$ cat src/rtl/round_key_buffer.sv
// round_key_buffer
//
// Sequences an external AES-128 key-expansion stage through one full forward
// schedule and keeps every round key (0..NROUNDS) in a local register file so
// the cipher core can fetch them in any order, one per cycle. Reads in
// descending order serve the decryption direction.
//
// Ports
//   CLK         clock, rising edge
//   rst         synchronous active-high reset (control and read port only)
//   start       load key_in as round key 0 and run a full expansion
//   key_in      cipher key (round key 0)
//   w_in        registered round key from the expansion stage
//   count_out   round index driven into the expansion stage
//   loop_out    expansion stage enable (1 = compute, 0 = hold)
//   select_out  expansion stage direction, tied to forward schedule (0)
//   ready       all NROUNDS+1 round keys are stored
//   rd_en       read request, honoured only while ready
//   rd_idx      round key index for the read
//   rk_out      registered read data
//   rk_valid    one-cycle pulse: rk_out carries the requested key
//   rd_err      one-cycle pulse: rd_idx was beyond the last round key
module round_key_buffer #(
  parameter int NROUNDS = 10,
  parameter int KW      = 128
) (
  input  logic          CLK,
  input  logic          rst,
  input  logic          start,
  input  logic [KW-1:0] key_in,
  input  logic [KW-1:0] w_in,
  output logic [3:0]    count_out,
  output logic          loop_out,
  output logic          select_out,
  output logic          ready,
  input  logic          rd_en,
  input  logic [3:0]    rd_idx,
  output logic [KW-1:0] rk_out,
  output logic          rk_valid,
  output logic          rd_err
);

  localparam int          NKEYS = NROUNDS + 1;
  localparam logic [3:0]  LAST  = 4'(NROUNDS);

  typedef enum logic [1:0] {
    IDLE   = 2'd0,
    EXPAND = 2'd1,
    DRAIN  = 2'd2,
    READY  = 2'd3
  } state_t;

  state_t        state;
  logic [KW-1:0] slot [NKEYS];

  logic          load_key;
  logic          cap_en;
  logic [3:0]    cap_idx;

  assign select_out = 1'b0;

  // A start is only accepted from IDLE or READY; reset takes precedence.
  assign load_key = !rst && start && (state == IDLE || state == READY);

  // The expansion stage output lags count_out by one register, so while
  // count_out = k the stage is presenting round key k-1. The key for the
  // final count arrives one cycle later, during DRAIN.
  always_comb begin
    cap_en  = 1'b0;
    cap_idx = 4'd0;
    if (state == EXPAND && count_out >= 4'd2) begin
      cap_en  = 1'b1;
      cap_idx = count_out - 4'd1;
    end else if (state == DRAIN) begin
      cap_en  = 1'b1;
      cap_idx = LAST;
    end
  end

  // ---- round key storage (not reset) ----
  always_ff @(posedge CLK) begin
    if (load_key) begin
      slot[0] <= key_in;
    end
    if (cap_en) begin
      slot[cap_idx] <= w_in;
    end
  end

  // ---- control FSM and registered read port ----
  always_ff @(posedge CLK) begin
    if (rst) begin
      state     <= IDLE;
      count_out <= 4'd0;
      loop_out  <= 1'b0;
      ready     <= 1'b0;
      rk_out    <= '0;
      rk_valid  <= 1'b0;
      rd_err    <= 1'b0;
    end else begin
      rk_valid <= 1'b0;
      rd_err   <= 1'b0;
      case (state)
        IDLE: begin
          if (start) begin
            count_out <= 4'd1;
            loop_out  <= 1'b1;
            state     <= EXPAND;
          end
        end
        EXPAND: begin
          if (count_out == LAST) begin
            count_out <= 4'd0;
            loop_out  <= 1'b0;
            state     <= DRAIN;
          end else begin
            count_out <= count_out + 4'd1;
          end
        end
        DRAIN: begin
          count_out <= 4'd0;
          ready     <= 1'b1;
          state     <= READY;
        end
        READY: begin
          // A restart wins over a simultaneous read; the read is dropped.
          if (start) begin
            ready     <= 1'b0;
            count_out <= 4'd1;
            loop_out  <= 1'b1;
            state     <= EXPAND;
          end else if (rd_en) begin
            if (rd_idx <= LAST) begin
              rk_out   <= slot[rd_idx];
              rk_valid <= 1'b1;
            end else begin
              rk_out <= '0;
              rd_err <= 1'b1;
            end
          end
        end
        default: begin
          state <= IDLE;
        end
      endcase
    end
  end

endmodule

$ cat config.mk
export PLATFORM = ihp-sg13g2
export DESIGN_NAME = round_key_buffer
export DESIGN_NICKNAME = d
export VERILOG_FILES = /design/src/rtl/round_key_buffer.sv
export SDC_FILE = /design/constraint.sdc
export NUM_CORES = 2
export LEC_CHECK = 0
export BUFFER_PORTS_ARGS = -buffer_cell sg13g2_buf_2
export CORE_UTILIZATION = 61
export CTS_CLUSTER_DIAMETER = 80
export DETAILED_ROUTE_END_ITERATION = 10
export PLACE_DENSITY = 0.83
export SLEW_MARGIN = 10
export SYNTH_ARGS = -nofsm -noshare
export SYNTH_HDL_FRONTEND = slang
export SYNTH_SLANG_ARGS = --single-unit
$ cat constraint.sdc
create_clock -name CLK -period 1.9 [get_ports CLK]
set_input_delay 0 -clock CLK [delete_from_list [all_inputs] [get_ports CLK]]
set_output_delay 0 -clock CLK [all_outputs]
set_load 0.005 [all_outputs]
### Word level (Yosys, flattened, before mapping)

Memories as Yosys holds them, arrays and structs flattened.
Cells that the tools add are included.

| storage, ports and cells | value |
|---|---|
| RAM bits | 1408 |
| flip-flop bits (word level) | 138 |
| memories | 1 |
| word-level logic and storage cells | 62 |
| output and inout bits | 137 |

| operators by class | value |
|---|---|
| muxes and demuxes | 25 |
| bitwise gates (word level) | 3 |
| eq/ne operators | 7 |
| add/subtract/negate cells | 2 |
| reductions and logical operators | 15 |
| magnitude comparators | 2 |

Memories:

| name | words | bits a word | rd ports | clocked after Yosys merged registers in | wr ports | RTL line | RTL |
|---|---|---|---|---|---|---|---|
| slot | 11 | 128 | 1 | 0 | 1 | 54 | `logic [KW-1:0] slot [NKEYS];` |

Operators by type and width:

| cell | number |
|---|---|
| 128-bit two-way mux | 2 |
| 128-bit OR reduction | 1 |
| 4-bit two-way mux | 5 |
| 1-bit two-way mux | 12 |
| 4-bit one-hot mux with 3 select lines | 1 |
| 2-bit one-hot mux with 3 select lines | 1 |
| 3-bit AND reduction | 2 |
| 4-bit by 1-bit adder with 4-bit output (second input constant) | 1 |
| 2-bit equality test (second input constant) | 2 |
| 4-bit equality test (second input constant) | 1 |
| 4-bit by 2-bit >= comparator with 1-bit output (second input constant) | 1 |
| 4-bit <= comparator (second input constant) | 1 |
| 2-bit two-way mux | 2 |
| 2-bit by 1-bit != test with 1-bit output (second input constant) | 2 |
| 1-bit one-hot mux with 2 select lines | 2 |
| 2-bit AND reduction | 2 |
| 2-bit nonzero test | 2 |
| 4-bit OR reduction | 1 |
| 4-bit by 1-bit subtractor with 4-bit output (second input constant) | 1 |
| 1-bit logical AND | 3 |
| 1-bit NOT | 3 |
| 2-bit by 1-bit equality test with 1-bit output (second input constant) | 1 |
| 2-bit zero test | 1 |
| 2-bit != test (second input constant) | 1 |
| other kinds (3) | 3 |

### Logic depth before layout (Yosys ltp)

| logic depth | value |
|---|---|
| depth after elaboration | 7 |
| mapped depth | 10 |

### Worst setup path after synthesis

No wires, ideal clock.

| path | value |
|---|---|
| path kind | reg-to-reg |
| from | reg state[1] |
| to | mem slot[3][100] |
| data arrival time | 1.183 ns |
| clock period less this slack | 1.310 ns |
| required time | 1.772 ns |
| setup slack | 0.590 ns |
| path buffers | 6 |
| cell stages (with the launch flop) | 11 |
| cell sequence | dfrbpq_1 buf_8 nand2b_2 buf_8 a22oi_1 buf_8 buf_16 buf_16 mux2_2 buf_16 o21ai_1 |

| on the way | value |
|---|---|
| word-level cells in the longest chain between the ends | 7 |
| elaborated cells on any way between the ends | 19 |
| those cells by class | eq/ne: 3; mux: 11; reduce/logical: 5 |

RTL lines:

| element | RTL line | RTL |
|---|---|---|
| start: declaration | 53 | `state_t state;` |
| start signal: assignment | 93 | `state <= IDLE;` |
| start signal: assignment | 108 | `state <= EXPAND;` |
| start signal: assignment | 115 | `state <= DRAIN;` |
| 2-bit equality test / 2-bit by 1-bit equality test with 1-bit output (equally long branches) | 74, 71 |  |
| 1-bit two-way mux / 1-bit logical AND (equally long branches) | 74, 71 |  |
| 1-bit two-way mux | 71 | `if (state == EXPAND && count_out >= 4'd2) begin` |
| 1-bit two-way mux | 85 | `if (cap_en) begin` |
| 1-bit two-way mux (implied by the code) | 86 | `slot[cap_idx] <= w_in;` |
| 128-bit OR reduction (no line) | -- |  |
| 128-bit two-way mux (no line) (tied with other cells) | -- |  |
| end: declaration | 54 |  |

Parallel ways exist; a longest one is shown, timed or not.

### Worst setup path in the final report

| path | value |
|---|---|
| from | reg count_out[2] |
| to | mem slot[8][26] |

| on the way | value |
|---|---|
| word-level cells in the longest chain between the ends | 7 |
| elaborated cells on any way between the ends | 11 |
| those cells by class | add/sub: 1; order compare: 1; mux: 7; reduce/logical: 2 |

RTL lines:

| element | RTL line | RTL |
|---|---|---|
| start: declaration | 32 | `output logic [3:0] count_out,` |
| start signal: assignment | 117 | `count_out <= count_out + 4'd1;` |
| 4-bit by 2-bit >= comparator with 1-bit output | 71 |  |
| 1-bit logical AND | 71 |  |
| 1-bit two-way mux | 71 |  |
| 1-bit two-way mux | 85 |  |
| 1-bit two-way mux (implied by the code) | 86 |  |
| 128-bit OR reduction (no line) | -- |  |
| 128-bit two-way mux (no line) (tied with other cells) | -- |  |

Parallel ways exist; a longest one is shown, timed or not.

==> run summary <==
Netlist cell types - 35
Vias/cell - 6.046
Initial antenna violation count - 2
Worst hold path type - primary input to flop
Clk_skew - 0.01590 ns
Synth warnings - 1
Fin area - 167500 µm²
Layout area overhead - 20.36%
Post-synth top area share - 54.44%
Area of the multi-input gates - 49580 µm²
Hold Vio Cnt, Final - 0
First-pass GRT wire length - 439800 µm
Cell Int Power - 66920 µW
Num rows - 125
Yosys reg bits - 1546
Sw frac - 17.38%
Seq pwr share - 56.5%
Share of layout cells above drive strength 1 - 17.45%
Die Ht - 512.6 µm
Synth area leader - dfrbpq_1
Worst Setup Start Kind - flop
Clk root buf - buf_16
Final Wtd Congestion - 0.5247
Syn Area/Cell - 20.94 µm²
Vias post-DR - 57620
HPWL Detailed - 209600 µm
Cell mode on critical path - buf_2
Post-Route WL - 291900 µm
Final period util - 98.24%
Power density over the cells - 483.7 nW/µm²
Critical path cell sequence - buf_1 > nand3b_1 > nor3_2 > buf_2 > buf_2 > buf_2 > buf_1 > a21oi_1 > dlygate4sd3_1
P_leak - 5.079 µW
WP buf/inv - 6
Top cells by area, synth - dfrbpq_1 54%, mux4_1 6.0%, a21oi_2 5.8%
Iteration-0 DRC Markers - 3671
Pre-CTS worst setup slack - -0.2763 ns
Nets - 9786
Clock net sink count - 1546
GRT Resource Usage Total - 13.94%
CTS Buf Count - 245
IO buf count - 399
CTS tree - done
DRC - 0
Initial Utilization - 61.72%
Largest net degree at the start of global routing - 17
Slack of the critical path - 0.03344 ns
Number of iterations in the first detailed-routing pass - 5
Clock Path Buffers - 4
Routed wire length per instance - 30.63 µm
Critical-path maximum fanout - 8
Psw - 14080 µW
DP Area - 151200 µm²
Share of total power in combinational logic - 7.5%
ANT nets after route - 0
Crit path max-delay family - buffers and inverters
Req. time, crit path - 2.21 ns
Reg area - 75740 µm²
Tmin final - 1.867 ns
Crit end category - flop
Max-fanout violation count - 1
Status - finished with violations
WHS - 0.07962 ns
Worst path arrival time - 2.18 ns
DIE AREA - 262700 µm²
Gr ovfl total - 0
F_max - 0.5357 GHz
Total power - 81000 µW
Ports - 401
Register area share after synthesis - 54.44%
Mapped Area - 139100 µm²
CORE AREA - 225400 µm²
Kind of critical path - flop to flop
Skew-Pair Late Insertion Delay - 0.44 ns
Pins over their slew limit - 0
Gate Count Post-Synth - 6645
Max-cap violations - 0
Number of global-route vias before repair - 58220
Clock transition at path regs - 0.03 ns
Violated checks - fanout limit
Tightest Pin Transition - 0.4298 ns
Fill cell count - 8686
Slowest CP cell - dlygate4sd3_1
Final Setup Violations - 0
Maximum vdd drop - 8712 µV
CP max stage delay - 0.39 ns
Final Core Density - 74.28%
# Taps - 0
Die Wd - 512.6 µm
Slew headroom - 82.86%
H-tree Lvls - 5
Clock Power Share - 36.0%
## layer usage
layer	GRT usage, %	wire, µm	vias up
Metal1	-	-	28500
Metal2	35.59	156100	27090
Metal3	20.63	119200	2021
Metal4	1.026	16480	12
Metal5	0	99	-
## cell usage after synthesis
library cell  number
o21ai_1          392
a22oi_1          197
nand2b_2           3
mux2_2            90
nand4_1            4
a21oi_2          560
nand2_1          479
buf_1             46
nor2b_2            1
nor3_1             4
nand2b_1           5
buf_2            209
nand3b_1           4
nor4_2             2
buf_4            159
dfrbpq_1        1546
tiehi              1
and2_1            39
or2_1             38
tielo              1
inv_1            263
nor2_2             2
a21oi_1          513
nand3_1           48
a221oi_1          38
nor2_1          1032
nand2_2            1
nor2b_1           73
nor4_1             8
buf_8            179
mux4_1           219
a21o_1            39
buf_16            81
mux2_1           368
and4_1             1
## cell type report
class                   instances  area share [%]
diodes                          1        0.003250
clock buffers                 252           6.826
clock inverters                 3         0.01409
inverters                     263          0.8549
multi-input cells            4160           29.61
flip-flops and latches       1546           45.23
tie cells                    1547           6.705
repair buffers               1759           10.76
## power groups by stage
stage               Sequential [µW]  Combinational [µW]  Clock, µW
CTS                           45700                5860      29100
finish                        45800                6040      29200
global route                  45900                6590      30300
floorplan                     45600                4710          0
global placement              45800                5120          0
detailed placement            46000                5370          0
## metrics by stage
stage	setup TNS (ns)	cells
final	0	9531
after global routing	-0.1448	9531
after CTS	-0.1116	9516
after detailed placement	-63.96	8977
after global placement	-25.77	8971
after floorplan	0	8190
## registers in the layout, summed over array words and instances, names as in the netlist
register / cells
rk_out: 128
count_out: 4
rk_valid: 1
ready: 1
loop_out: 1
rd_err: 1
slot: 1408
state: 2
## timing repair
item                                    CTS  global route
hold buffers                            281             4
endpoints found under the setup margin  750           487
pin swaps                                 2             3
gates resized for setup                   4            30
setup buffers                             3            20
hold endpoints to repair                840            22
## tightest hold or removal path, cell delays in order
cell,delay [ns]
buf_2,0.09
nand2b_2,0.07
nor4_2,0.06
buf_4,0.12
a22oi_1,0.08
nand2_1,0.04
## placed cells by master, fill, tap and decap left out, drive strengths merged, types with 39 or more instances in the layout
cell	netlist	final
mux4	219	219
mux2	458	458
inv	263	266
a21oi	1073	1073
nand2	480	480
nand3	48	48
a21o	39	39
nor2b	74	74
dfrbpq	1546	1546
and2	39	39
nor2	1034	1034
tiehi	1	1546
a22oi	197	197
dlygate4sd3	0	275
buf	674	1736
o21ai	392	392
## kinds of logic (layout without fill, tap and decap cells)
logic type	count (synthesis)	in the layout	share of synthesized area, %
compound gates	1739	1739	14.03
buf+inv	937	2277	9.966
flops	1546	1546	54.44
mux	677	677	12.09
other cells	2	1548	0.01043
simple gates	1744	1744	9.468
## path summary, 6_finish.rpt
kind	depth (start not counted)	slack [ns]	endpoint	from
worst max-delay path	9	0.03	slot[8][26]$_DFFE_PP_	count_out[2]$_SDFFE_PP0P_
worst min-delay path	6	0.08	rk_out[100]$_SDFFE_PP0P_	rd_en
worst max register to register	9	0.03	slot[8][26]$_DFFE_PP_	count_out[2]$_SDFFE_PP0P_
worst min register to register	2	0.28	slot[3][9]$_DFFE_PP_	slot[3][9]$_DFFE_PP_
Power figures use the tool's default switching activity.
